--- src/rtl/seg7_scroll_mux.sv ---
// Scrolling 7-segment message display: 17-entry ROM, step prescaler, and digit refresh mux.
// Define SEG7_SCROLL_DIR_EN to honour the dir input; without it the scroll is always forward.
module seg7_scroll_mux #(
    parameter int unsigned NUM_DIGITS  = 4,
    parameter int unsigned TICK_DIV    = 10_000_000,
    parameter int unsigned REFRESH_DIV = 25_000
) (
    input  logic                  clk,
    input  logic                  rst,
    input  logic                  en,
    input  logic                  pause,
    input  logic                  dir,
    output logic [6:0]            seg,
    output logic [NUM_DIGITS-1:0] an,
    output logic [4:0]            offset,
    output logic                  wrap
);

    localparam int unsigned MSG_LEN = 17;
    localparam int unsigned PW = (TICK_DIV > 1)    ? $clog2(TICK_DIV)    : 1;
    localparam int unsigned RW = (REFRESH_DIV > 1) ? $clog2(REFRESH_DIV) : 1;
    localparam int unsigned DW = (NUM_DIGITS > 1)  ? $clog2(NUM_DIGITS)  : 1;

    localparam logic [PW-1:0] PRESC_LAST = PW'(TICK_DIV - 1);
    localparam logic [RW-1:0] REFR_LAST  = RW'(REFRESH_DIV - 1);
    localparam logic [DW-1:0] DIG_LAST   = DW'(NUM_DIGITS - 1);
    localparam logic [4:0]    OFF_LAST   = 5'(MSG_LEN - 1);

    logic [PW-1:0]         presc;
    logic [RW-1:0]         refr;
    logic [DW-1:0]         dig;
    logic                  step;
    logic                  reverse;
    logic [4:0]            pos;
    logic [4:0]            idx_sum;
    logic [4:0]            idx;
    logic [6:0]            glyph;
    logic [NUM_DIGITS-1:0] an_next;

`ifdef SEG7_SCROLL_DIR_EN
    assign reverse = dir;
`else
    logic unused_dir;
    assign unused_dir = dir;
    assign reverse    = 1'b0;
`endif

    // Segment patterns are active-low, bit order gfedcba.
    function automatic logic [6:0] msg_rom(input logic [4:0] i);
        logic [6:0] s;
        case (i)
            5'd0:    s = 7'b1111111; // blank
            5'd1:    s = 7'b1000001; // U
            5'd2:    s = 7'b0001000; // A
            5'd3:    s = 7'b0000011; // B
            5'd4:    s = 7'b1000110; // C
            5'd5:    s = 7'b0111111; // -
            5'd6:    s = 7'b0000110; // E
            5'd7:    s = 7'b1000111; // L
            5'd8:    s = 7'b0000110; // E
            5'd9:    s = 7'b1000110; // C
            5'd10:   s = 7'b1001110; // T
            5'd11:   s = 7'b0101111; // R
            5'd12:   s = 7'b1000000; // O
            5'd13:   s = 7'b0101011; // N
            5'd14:   s = 7'b1001111; // I
            5'd15:   s = 7'b1000110; // C
            5'd16:   s = 7'b0001000; // A
            default: s = 7'b1111111;
        endcase
        return s;
    endfunction

    assign step = en && !pause && (presc == PRESC_LAST);

    // dig counts down from the leftmost anode, so its screen position is NUM_DIGITS-1-dig.
    always_comb begin
        pos     = 5'(NUM_DIGITS - 1) - 5'(dig);
        idx_sum = offset + pos;
        idx     = (idx_sum >= 5'(MSG_LEN)) ? idx_sum - 5'(MSG_LEN) : idx_sum;
        glyph   = msg_rom(idx);
        an_next = ~(NUM_DIGITS'(1) << dig);
    end

    always_ff @(posedge clk) begin
        if (rst || !en) begin
            presc  <= '0;
            refr   <= '0;
            dig    <= DIG_LAST;
            offset <= '0;
            wrap   <= 1'b0;
            seg    <= '1;
            an     <= '1;
        end else begin
            wrap <= 1'b0;

            if (!pause) begin
                presc <= (presc == PRESC_LAST) ? '0 : presc + 1'b1;
            end

            if (step) begin
                if (reverse) begin
                    if (offset == 5'd0) begin
                        offset <= OFF_LAST;
                        wrap   <= 1'b1;
                    end else begin
                        offset <= offset - 5'd1;
                    end
                end else begin
                    if (offset == OFF_LAST) begin
                        offset <= 5'd0;
                        wrap   <= 1'b1;
                    end else begin
                        offset <= offset + 5'd1;
                    end
                end
            end

            if (refr == REFR_LAST) begin
                refr <= '0;
                dig  <= (dig == '0) ? DIG_LAST : dig - 1'b1;
            end else begin
                refr <= refr + 1'b1;
            end

            seg <= glyph;
            an  <= an_next;
        end
    end

endmodule

--- config.mk ---
export PLATFORM = ihp-sg13g2
export DESIGN_NAME = seg7_scroll_mux
export DESIGN_NICKNAME = d
export VERILOG_FILES = /design/src/rtl/seg7_scroll_mux.sv
export SDC_FILE = /design/constraint.sdc
export NUM_CORES = 1
export LEC_CHECK = 0
export BUFFER_PORTS_ARGS = -buffer_cell sg13g2_buf_2
export CAP_MARGIN = 20
export CORE_AREA = 20 20 126 181
export CTS_BUF_LIST = sg13g2_buf_8
export DETAILED_ROUTE_END_ITERATION = 6
export DIE_AREA = 0 0 146 201
export PLACE_DENSITY = 0.59
export SYNTH_ARGS = -nofsm -noshare
export SYNTH_HDL_FRONTEND = slang
export SYNTH_SLANG_ARGS = --single-unit
--- constraint.sdc ---
create_clock -name clk -period 1.6 [get_ports clk]
set_input_delay 0.08 -clock clk [delete_from_list [all_inputs] [get_ports clk]]
set_output_delay 0.08 -clock clk [all_outputs]
set_load 0.05 [all_outputs]
-- Word level (Yosys, flattened, before mapping)
Memory sizes are Yosys's and may differ from the RTL's. A register that Yosys moved wholly into a read port is not among the register bits.
Index checks and enable logic that the tools add are counted.
- memories: 1
- ROM bits: 224
- flip-flop bits (word level): 51
- word-level logic and storage cells: 34
- input bits: 5
- output and inout port bits: 17
- memories (name ; words ; bits a word ; read ports ; clocked after Yosys merged registers in ; write ports ; RTL line ; RTL):
    (name not given) ; 32 ; 7 ; 1 ; 1 ; 0 ; 51 ; case (i)
- shifts and indexed selects: 1
- multiplexer cells: 5
- magnitude comparators: 1
- reduce and logical (&&, ||, !) cells: 8
- add/sub/neg operators: 7
- bitwise gates (word level): 2
- equal/unequal tests: 3
- operator list (kind ; count):
    24-bit by 1-bit adder with 24-bit output, second input constant ; 1
    24-bit equality test, second input constant ; 1
    24-bit two-way mux ; 1
    15-bit by 1-bit adder with 15-bit output, second input constant ; 1
    15-bit equality test, second input constant ; 1
    5-bit two-way mux ; 2
    5-bit by 1-bit adder with 5-bit output, second input constant ; 1
    5-bit adder ; 1
    5-bit equality test, second input constant ; 1
    5-bit >= comparator, second input constant ; 1
    5-bit subtractor, second input constant ; 1
    4-bit inverter ; 1
    2-bit OR reduction ; 2
    1-bit by 2-bit left shift with 4-bit output, first input constant ; 1
    2-bit by 2-bit subtractor with 3-bit output, first input constant ; 1
    1-bit logical AND ; 2
    1-bit zero test ; 2
    2-bit zero test ; 1
    2-bit two-way mux ; 1
    2-bit by 1-bit subtractor with 2-bit output, second input constant ; 1
    1-bit logical OR ; 1
    1-bit two-way mux ; 1
    1-bit inverter ; 1

-- Depth between registers and ports, before layout
Gate-level depths: netlist of run 1.
- depth in word-level cells: 5
- mapped depth: 10
- gate-level depth less buffers: 7

-- Worst setup path before layout of run 1
OpenSTA, ideal clock, no wires.
- path kind: reg-to-reg
- start point: register offset[1]
- end point: register seg[5]
- setup slack: 0.054 ns
- arrival: 1.425 ns
- library setup time: 0.122 ns
- period minus slack after synthesis: 1.546 ns
- cell stages (with the launch flop): 10
- cell sequence: dfrbpq_1 -> buf_4 -> nor2b_1 -> a21oi_1 -> a221oi_1 -> buf_1 -> a221oi_1 -> a21oi_1 -> nand4_1 -> nand2b_1
- word-level cells in the longest chain between the ends: 3
- elaborated cells on any way between the ends: 4
- RTL lines (element ; RTL line ; RTL):
    start, declared ; 15 ; output logic [4:0] offset,
    start signal, assigned ; 107 ; offset <= offset - 5'd1;
    start signal, assigned ; 114 ; offset <= offset + 5'd1;
    5-bit adder (*) ; 79 ; idx_sum = offset + pos;
    5-bit subtractor or 5-bit >= comparator (tied branches) ; 80 ; idx = (idx_sum >= 5'(MSG_LEN)) ? idx_sum - 5'(MSG_LEN) : idx_sum;
    5-bit two-way mux (*) ; 80 ;
    end, declared ; 13 ; output logic [6:0] seg,
Every way passes the cells marked *; elsewhere a longest branch is shown, timed or not.
A chain may end at the register's enable or synchronous reset.

-- Worst setup path in the final report of run 1
- start point: register offset[0]
- end point: register seg[5]
Same word-level chain as after synthesis.

==> results of run 1 <==
-- layout by cell type, fill, tap and decap left out --
cell type,count
nor3_2,2
or2_1,2
inv_1,20
nor3_1,18
nor2_1,65
nand2_1,41
buf_2,23
a22oi_1,8
nand3b_1,5
nand3_1,22
buf_8,17
nand2b_1,14
nor2b_1,13
nor4_2,1
nor2b_2,1
buf_1,50
nor4_1,11
a221oi_1,7
and3_1,2
and4_2,1
dfrbpq_1,58
a21o_1,3
nand4_1,10
nor2_2,2
or4_1,3
tiehi,58
a21oi_1,21
mux2_1,3
xor2_1,22
o21ai_1,25
xnor2_1,28
and4_1,2
and2_1,9
-- area by class of cell --
type / instances / share of cell area
multi-input combinational: 341 / 0.439
sequential: 58 / 0.367
timing repair buffer: 73 / 0.0738
tie: 58 / 0.0544
clock buffer: 17 / 0.0518
inverter: 14 / 0.00985
clock inverter: 6 / 0.00422
-- metrics by stage --
step | utilization | TNS (ps) | hold WS [ps] | total power, mW
CTS | 0.470 | 0 | 5.67 | 3.23
global placement | 0.443 | 0 | 255 | 1.99
global route | 0.473 | -95.7 | 7.45 | 3.29
detailed placement | 0.443 | 0 | 246 | 1.99
finish | 0.473 | 0 | 9.89 | 3.19
floorplan | - | 0 | 139 | 1.98
-- worst paths after layout --
| path | end | slack (ps) | cells past startpoint |
|---|---|---|---|
| worst max-delay path | seg[5]$_SDFF_PP1_ | 110 | 8 |
| worst min-delay path | wrap$_SDFF_PP0_ | 10 | 2 |
| worst max register to register | seg[5]$_SDFF_PP1_ | 110 | 8 |
| worst min register to register | refr[0]$_SDFF_PP0_ | 300 | 1 |
-- logic make-up after synthesis --
group / after synthesis
flip-flops: 58
other: 1
multiplexers: 3
AND/OR/NAND/NOR: 224
XOR/XNOR: 50
buffers and inverters: 45
AO/OA/AOI/OAI: 64
-- where the power goes --
group	internal (mW)	total, mW	switching, mW
sequential	1.92	1.93	0.00219
clock	0.781	1.22	0.435
combinational	0.0102	0.0473	0.0370
total	2.72	3.19	0.474
-- layer usage --
layer / vias to the layer above / GRT usage
Metal1: 1742 / -
Metal5: - / 0
Metal3: 111 / 0.0810
Metal2: 1387 / 0.156
Metal4: 0 / 0.00418
-- what timing repair did --
action,in CTS,in global routing
gates resized for setup,0,3
setup endpoints to repair,0,8
setup buffers,0,5
hold endpoints to repair,0,0
-- critical path: stages, from the launching register on --
cell and delay [ps]:
dfrbpq_1 240, nor2b_1 270, buf_1 190, nand2_1 90, o21ai_1 50, a221oi_1 120, a21oi_1 160, nand4_1 180
nand2b_1 60
-- sequential cells by signal (all words and copies together), names as in the netlist --
name / flops
presc: 24
refr: 15
seg: 7
offset: 5
an: 4
dig: 2
wrap: 1
==> impl_metrics.py, run 1 <==
metrics = {
    "timing": {
        "finalCritPeriodShare": 0.931,
        "relSlewSlack": 0.875,
        "fin_skew_ps": 5.73,
        "finalSetupViolCount": 0,
        "worst_pin_slew_ps": 313,
        "setup_ws_ps": 110,
        "drv_fanout": 1,
        "grt_setup_unrepaired": "true",
        "fmaxAchievable_mhz": 671,
        "period_needed_ps": 1490,
        "slew_violations": 0,
        "hold_viol_final": 0,
    },
    "routing": {
        "drt_wl_total_um": 11500,
        "dr.pass1.iters": 4,
        "first_iter_violations": 149,
        "drc": 0,
        "wl_metal3_um": 4590,
        "routed_via_density": 5.71,
        "antenna_left": 0,
        "dr.max_layer_used": "Metal4",
        "vias": 3240,
        "wl_per_cell_um": 20.2,
        "drt-metal2-wl_um": 6020,
        "wl_metal4_um": 838,
    },
    "global_routing": {
        "grt_usage": 0.0575,
        "antenna_found_initial": 0,
        "grt_pass1_wl_um": 19000,
        "grt_max_degree": 17,
        "grt_remaining_overflow": 0,
        "first_global_vias": 3153,
    },
    "synthesis": {
        "ys_top_cells_by_count": "nor2_1 (65), dfrbpq_1 (58), nand2_1 (41), xnor2_1 (28), o21ai_1 (25)",
        "synthMuxAreaShare": 0.00830,
        "synth_most_common_cell": "nor2_1",
        "synthCells": 445,
        "synth.top_cell.area_share": 0.433,
        "synth-simple-area-share": 0.299,
        "ys_ff_latch": 58,
        "synth_xor_xnor_area_share": 0.111,
        "synth_largest_area_cell": "dfrbpq_1",
        "synth_compound_area_frac": 0.0982,
        "synth_area_mm2": 0.00656,
        "ys_top_cells_by_area": "dfrbpq_1 (43%), nor2_1 (7.2%), xnor2_1 (6.2%), xor2_1 (4.9%), nand2_1 (4.5%)",
        "synth.distinct_cells": 31,
        "synth_ff_type": "dfrbpq_1",
        "synth-seq-area-share": 0.433,
        "syn_avg_cell_area_um2": 14.7,
        "yosys_warnings": 1,
        "synth_comb_area_leader": "simple AND/OR/NAND/NOR gates",
    },
    "clock_tree": {
        "root_buffer": "buf_8",
        "htree_num_levels": 4,
        "cts_sinks": 58,
        "postCtsHoldBufs": 0,
        "insertion_delay_ps": 230,
        "cts.path.max_buffers": 2,
        "cts_inserted_buffers": 17,
        "clkTransAtPathRegs_ps": 30,
        "cts_tree": "built",
    },
    "critical_path": {
        "path_class": "flop to flop",
        "end_kind": "flop",
        "worstPathArrival_ps": 1590,
        "timing.rr.start": "offset[0]$_SDFFE_PP0P_",
        "critPathMaxFanout": 7,
        "crit_start": "offset[0]$_SDFFE_PP0P_",
        "start_kind": "flop",
        "crit_required_ps": 1700,
    },
    "placement": {
        "gp_congestion": 0.487,
        "post-place-ws_ps": 117,
        "port-buffer-count": 20,
        "dpl.hpwl_um": 9130,
        "dpl_cell_area_mm2": 0.00726,
        "dp_cells": 539,
    },
    "layout": {
        "area_growth_syn_to_layout_pct": 18.0,
        "seqCellArea_mm2": 0.00284,
        "fillers": 1002,
        "drive_above_1_share": 0.0829,
        "antennaDiodeCount": 0,
        "nNetsFinal": 568,
        "fin_area_mm2": 0.00774,
        "multi_input_area_mm2": 0.00340,
        "post_layout_nonfiller_instances": 567,
    },
    "die": {
        "fp.dieH_um": 201,
        "rows": 41,
        "start_util": 0.401,
        "taps": 0,
        "die_width_um": 146,
        "ios": 22,
        "core_mm2": 0.0164,
        "die-area_mm2": 0.0293,
    },
    "flow_run": {
        "drv_cap": 0,
    },
    "run_status": {
        "violations": "max-fanout violations",
        "status": "complete, but fails checks",
    },
    "power_and_ir_drop": {
        "power_density_mw_per_mm2": 412,
        "peakVddDrop_v": 0.00294,
        "leakagePower_nw": 567,
    },
    "hold_path": {
        "min_from": "rst",
        "hold_class": "input port to flop",
    },
}
Power figures use the tool's default switching activity.
==> run 2, diff against run 1 <==
CTS_BUF_LIST = sg13g2_buf_4   (was sg13g2_buf_8)
==> run 2 against run 1 <==
Against the previous run: the run still ends with max-fanout violations unresolved; flip-flop and latch count unchanged; hold slack better by 20 ps; highest routed layer is now Metal5; global-route usage up 0.055 points; combinational power up 4%; critical path depth unchanged; register-to-register slack about the same; count of clock-buffer cells in the layout unchanged; maximum frequency up 0.23%; clock power down 38%; critical endpoint is now seg[6]$_SDFF_PP1_; non-clock buffer count up 1.
==> impl_metrics.py, run 2 (synthesis gave the netlist of run 1 again) <==
metrics = {
    "routing": {
        "dr.pass1.iters": 5,
        "first_iter_violations": 152,
        "drt_wl_total_um": 11600,
        "antenna_left": 0,
        "routed_via_density": 5.71,
        "wl_per_cell_um": 20.4,
        "drc": 0,
        "vias": 3243,
    },
    "global_routing": {
        "grt_remaining_overflow": 0,
        "busiest_layer": "Metal2",
        "grt_max_degree": 17,
        "use_metal4": 0.00514,
        "grt_pass1_wl_um": 19100,
        "first_global_vias": 3151,
        "antenna_found_initial": 0,
        "grt_usage": 0.0581,
        "metal3_usage": 0.0792,
        "metal2_usage": 0.160,
    },
    "die": {
        "ios": 22,
        "fp.dieH_um": 201,
        "die-area_mm2": 0.0293,
        "core_mm2": 0.0164,
        "taps": 0,
        "die_width_um": 146,
        "rows": 41,
        "start_util": 0.401,
    },
    "critical_path": {
        "crit_start": "offset[0]$_SDFFE_PP0P_",
        "worstPathArrival_ps": 1640,
        "crit_required_ps": 1750,
        "timing.rr.start": "offset[0]$_SDFFE_PP0P_",
        "critPathMaxFanout": 7,
        "start_kind": "flop",
        "end_kind": "flop",
        "path_class": "flop to flop",
    },
    "flow_run": {
        "drv_cap": 0,
    },
    "placement": {
        "port-buffer-count": 20,
        "gp_congestion": 0.487,
        "dpl_cell_area_mm2": 0.00726,
        "post-place-ws_ps": 117,
        "dpl.hpwl_um": 9130,
    },
    "layout": {
        "final_common_cell": "nor2_1",
        "largest_register": "presc",
        "area_growth_syn_to_layout_pct": 15.9,
        "reg.largest.list": "presc: 24 flops, refr: 15 flops, seg: 7 flops",
        "fin_util": 0.465,
        "largest_register_ffs": 24,
        "drive_above_1_share": 0.0827,
        "fin_area_mm2": 0.00760,
        "mostFrequentLayoutCells": "nor2_1 (65), dfrbpq_1 (58), tiehi (58)",
        "antennaDiodeCount": 0,
        "nNetsFinal": 569,
    },
    "power_and_ir_drop": {
        "leakagePower_nw": 568,
        "power_frac_seq": 0.703,
        "power_density_mw_per_mm2": 359,
        "combPwrFrac": 0.018,
        "peakVddDrop_v": 0.00269,
        "p_clk_frac": 0.279,
        "p_switching_uw": 405,
        "power.internal_mw": 2.33,
        "switching_share": 0.148,
    },
    "clock_tree": {
        "clkTransAtPathRegs_ps": 40,
        "cts_sinks": 58,
        "insertion_delay_ps": 290,
        "cts_inserted_buffers": 17,
        "root_buffer": "buf_4",
        "htree_num_levels": 4,
        "cts.path.max_buffers": 2,
        "cts_tree": "built",
    },
    "run_status": {
        "status": "complete, but fails checks",
        "violations": "max-fanout violations",
    },
    "timing": {
        "fmaxAchievable_mhz": 673,
        "worst_pin_slew_ps": 314,
        "period_needed_ps": 1490,
        "finalSetupViolCount": 0,
        "drv_fanout": 1,
        "grt_setup_unrepaired": "true",
        "slew_violations": 0,
        "relSlewSlack": 0.875,
        "finalCritPeriodShare": 0.929,
        "fin_skew_ps": 8.32,
        "hold_viol_final": 0,
        "setup_ws_ps": 113,
    },
    "hold_path": {
        "min_from": "pause",
        "hold_class": "input port to flop",
    },
}
## run 2: cell types whose count changed in the layout (fill, tap and decap cells not counted), sizes merged
cell	change
dlygate4sd3	+1
## run 2: power by group through the flow
stage	sequential, mW	clock, mW	combinational, mW
after global routing	1.92	0.855	0.0572
after global placement	1.94	0	0.0463
after CTS	1.92	0.793	0.0485
final	1.92	0.762	0.0490
after detailed placement	1.94	0	0.0470
after floorplan	1.94	0	0.0316
## run 2: metrics by stage
| step | std cells | hold WS, ps | total power, mW | TNS [ps] |
|---|---|---|---|---|
| finish | 568 | 30.4 | 2.73 | 0 |
| global route | 568 | 8.64 | 2.83 | -157 |
| CTS | 563 | 14.4 | 2.76 | 0 |
| detailed placement | 539 | 246 | 1.99 | 0 |
| global placement | 539 | 255 | 1.99 | 0 |
| floorplan | 502 | 139 | 1.98 | 0 |
## run 2: path summary, 6_finish.rpt
path / slack [ps] / cells past startpoint / endpoint
worst min-delay path: 30 / 3 / presc[0]$_SDFFE_PP0N_
worst min register to register: 300 / 1 / refr[0]$_SDFF_PP0_
worst max register to register: 110 / 8 / seg[6]$_SDFF_PP1_
worst max-delay path: 110 / 8 / seg[6]$_SDFF_PP1_
## run 2: final cells by class
type,count,area (um2)
Fill cell,1019,8760
Multi-Input combinational cell,341,3400
Sequential cell,58,2840
Timing Repair Buffer,74,588
Tie cell,58,421
Clock buffer,17,247
Inverter,14,76.2
Clock inverter,6,32.7
## run 2: critical path, cell delays in order, from the launching register on
cell      delay (ps)
dfrbpq_1         240
nand2b_1         150
buf_1            130
nand2_1           80
and4_1           230
or4_1            120
and4_2           210
nand2b_1          90
nand4_1           90
## run 2: timing repair
| item | 4_1_cts | 5_1_grt |
|---|---|---|
| hold buffers | 1 | 0 |
| gates resized for setup | 0 | 3 |
| hold endpoints to repair | 1 | 0 |
| setup endpoints to repair | 0 | 9 |
| setup buffers | 0 | 5 |
## run 2: per-layer routing
metal | part of all wire | wire [um] | vias up
Metal2 | 0.53 | 6130 | 1381
Metal5 | 0.0056 | 65 | -
Metal4 | 0.075 | 871 | 5
Metal1 | - | - | 1743
Metal3 | 0.39 | 4490 | 114
==> run 3, diff against run 2 <==
clock period = 1.5 ns   (was 1.6 ns; I/O delays follow)
==> run 3 against run 2 <==
Against the previous run: the flow still finishes with violations (max-fanout violations); combinational power grew 11%; clock power rose by 8.9%; hold slack better by 68 ps; utilization up 1.9 points; design area is 4.0% higher; die area did not move; maximum frequency grew 3.0%.
==> impl_metrics.py, run 3 (synthesis gave the netlist of run 1 again) <==
metrics = {
    "run_status": {
        "status": "complete, but fails checks",
        "violations": "max-fanout violations",
    },
    "clock_tree": {
        "cts_tree": "built",
        "cts.path.max_buffers": 2,
        "clkTransAtPathRegs_ps": 40,
        "root_buffer": "buf_4",
        "htree_num_levels": 4,
        "cts_inserted_buffers": 17,
        "insertion_delay_ps": 280,
        "cts_sinks": 58,
    },
    "critical_path": {
        "path_cells": "buf_8 -> nand3b_1 -> nor2_2 -> nor3_1 -> buf_1 -> o21ai_1 -> and4_1 -> buf_2 -> nand3_1 -> nand3_1",
        "rrSetupSlack_ps": 60,
        "path_class": "flop to flop",
        "critPathMaxFanout": 8,
        "cp_top_family": "simple AND/OR/NAND/NOR gates",
        "timing.critical_path.buf_inv": 3,
        "worstPathArrival_ps": 1610,
        "end_kind": "flop",
        "crit_required_ps": 1660,
        "slowest_stage": "dfrbpq_2",
        "cpPeakStageDelay_ps": 200,
        "cp_common_cell": "nand3_1",
        "start_kind": "flop",
    },
    "placement": {
        "gp_congestion": 0.485,
        "dpl.hpwl_um": 9110,
        "port-buffer-count": 20,
    },
    "power_and_ir_drop": {
        "power_density_mw_per_mm2": 371,
        "leakagePower_nw": 550,
        "peakVddDrop_v": 0.00409,
    },
    "timing": {
        "drv_fanout": 1,
        "finalSetupViolCount": 0,
        "worst_pin_slew_ps": 265,
        "whs_ps": 98.2,
        "fin_skew_ps": 7.68,
        "period_needed_ps": 1440,
        "finalCritPeriodShare": 0.963,
        "relSlewSlack": 0.894,
        "slew_violations": 0,
        "hold_viol_final": 0,
        "grt_setup_unrepaired": "true",
        "fmaxAchievable_mhz": 693,
    },
    "layout": {
        "reg.largest.list": "presc: 24 flops, refr: 15 flops, seg: 7 flops",
        "antennaDiodeCount": 0,
        "fin_util": 0.483,
        "largest_register": "presc",
        "nNetsFinal": 587,
        "largest_register_ffs": 24,
        "mostFrequentLayoutCells": "nor2_1 (64), tiehi (58), buf_1 (56)",
        "final_common_cell": "nor2_1",
        "drive_above_1_share": 0.125,
        "area_growth_syn_to_layout_pct": 20.6,
    },
    "die": {
        "die-area_mm2": 0.0293,
        "taps": 0,
        "ios": 22,
        "fp.dieH_um": 201,
        "die_width_um": 146,
        "rows": 41,
        "core_mm2": 0.0164,
        "start_util": 0.401,
    },
    "global_routing": {
        "antenna_found_initial": 0,
        "grt_max_degree": 17,
        "grt_pass1_wl_um": 19400,
        "grt_usage": 0.0581,
        "first_global_vias": 3266,
        "grt_remaining_overflow": 0,
    },
    "flow_run": {
        "drv_cap": 0,
    },
    "routing": {
        "dr.pass1.iters": 4,
        "routed_via_density": 5.66,
        "vias": 3363,
        "antenna_left": 0,
        "drt_wl_total_um": 11700,
        "wl_per_cell_um": 19.7,
        "drc": 0,
        "first_iter_violations": 220,
    },
    "hold_path": {
        "hold_class": "input port to flop",
    },
}
[run 3: worst paths after layout]
kind | from | cells after the start | end
worst max-delay path | dig[0]$_SDFFE_PP1P_ | 10 | seg[0]$_SDFF_PP1_
worst max register to register | dig[0]$_SDFFE_PP1P_ | 10 | seg[0]$_SDFF_PP1_
worst min-delay path | en | 3 | offset[0]$_SDFFE_PP0P_
worst min register to register | refr[0]$_SDFF_PP0_ | 1 | refr[0]$_SDFF_PP0_
[run 3: cell type report]
class                           count  area, um2
Multi-Input combinational cell    341       3450
Fill cell                        1018       8460
Inverter                           14       76.2
Tie cell                           58        421
Sequential cell                    58       2850
Timing Repair Buffer               92        787
Clock inverter                     14       76.2
Clock buffer                       17        247
[run 3: worst register-to-register path: stages, from the launching register on]
cell and delay [ps]:
dfrbpq_2 200, buf_8 90, nand3b_1 190, nor2_2 110, nor3_1 90, buf_1 100
o21ai_1 100, and4_1 200, buf_2 100, nand3_1 80, nand3_1 60
[run 3: report_power, final]
group          internal [mW]  switching (mW)  total [mW]
Combinational         0.0144          0.0401      0.0545
Clock                  0.439           0.390       0.830
Sequential              2.05         0.00215        2.05
Total                   2.50           0.432        2.93
[run 3: layer usage]
layer,vias up,wire length (um),GRT usage
Metal1,1782,-,-
Metal2,1474,6480,0.162
Metal3,105,4550,0.0805
Metal4,2,654,0.00112
Metal5,-,12,0
[run 3: stage by stage]
step | area [um2] | cells | setup WS, ps | power, mW | setup TNS (ps)
after floorplan | 6980 | 502 | 4.26 | 2.11 | 0
after global placement | 7420 | 555 | 32.8 | 2.12 | 0
after detailed placement | 7420 | 555 | 28.8 | 2.12 | 0
after CTS | 7770 | 588 | 4.40 | 2.97 | 0
after global routing | 7910 | 594 | -27.0 | 3.06 | -94.4
final | 7910 | 594 | 56.2 | 2.93 | 0
[run 3: timing repair]
item,4_1_cts,5_1_grt
setup buffers,0,6
setup endpoints to repair,0,10
gates resized for setup,0,21
hold buffers,2,0
hold endpoints to repair,2,0
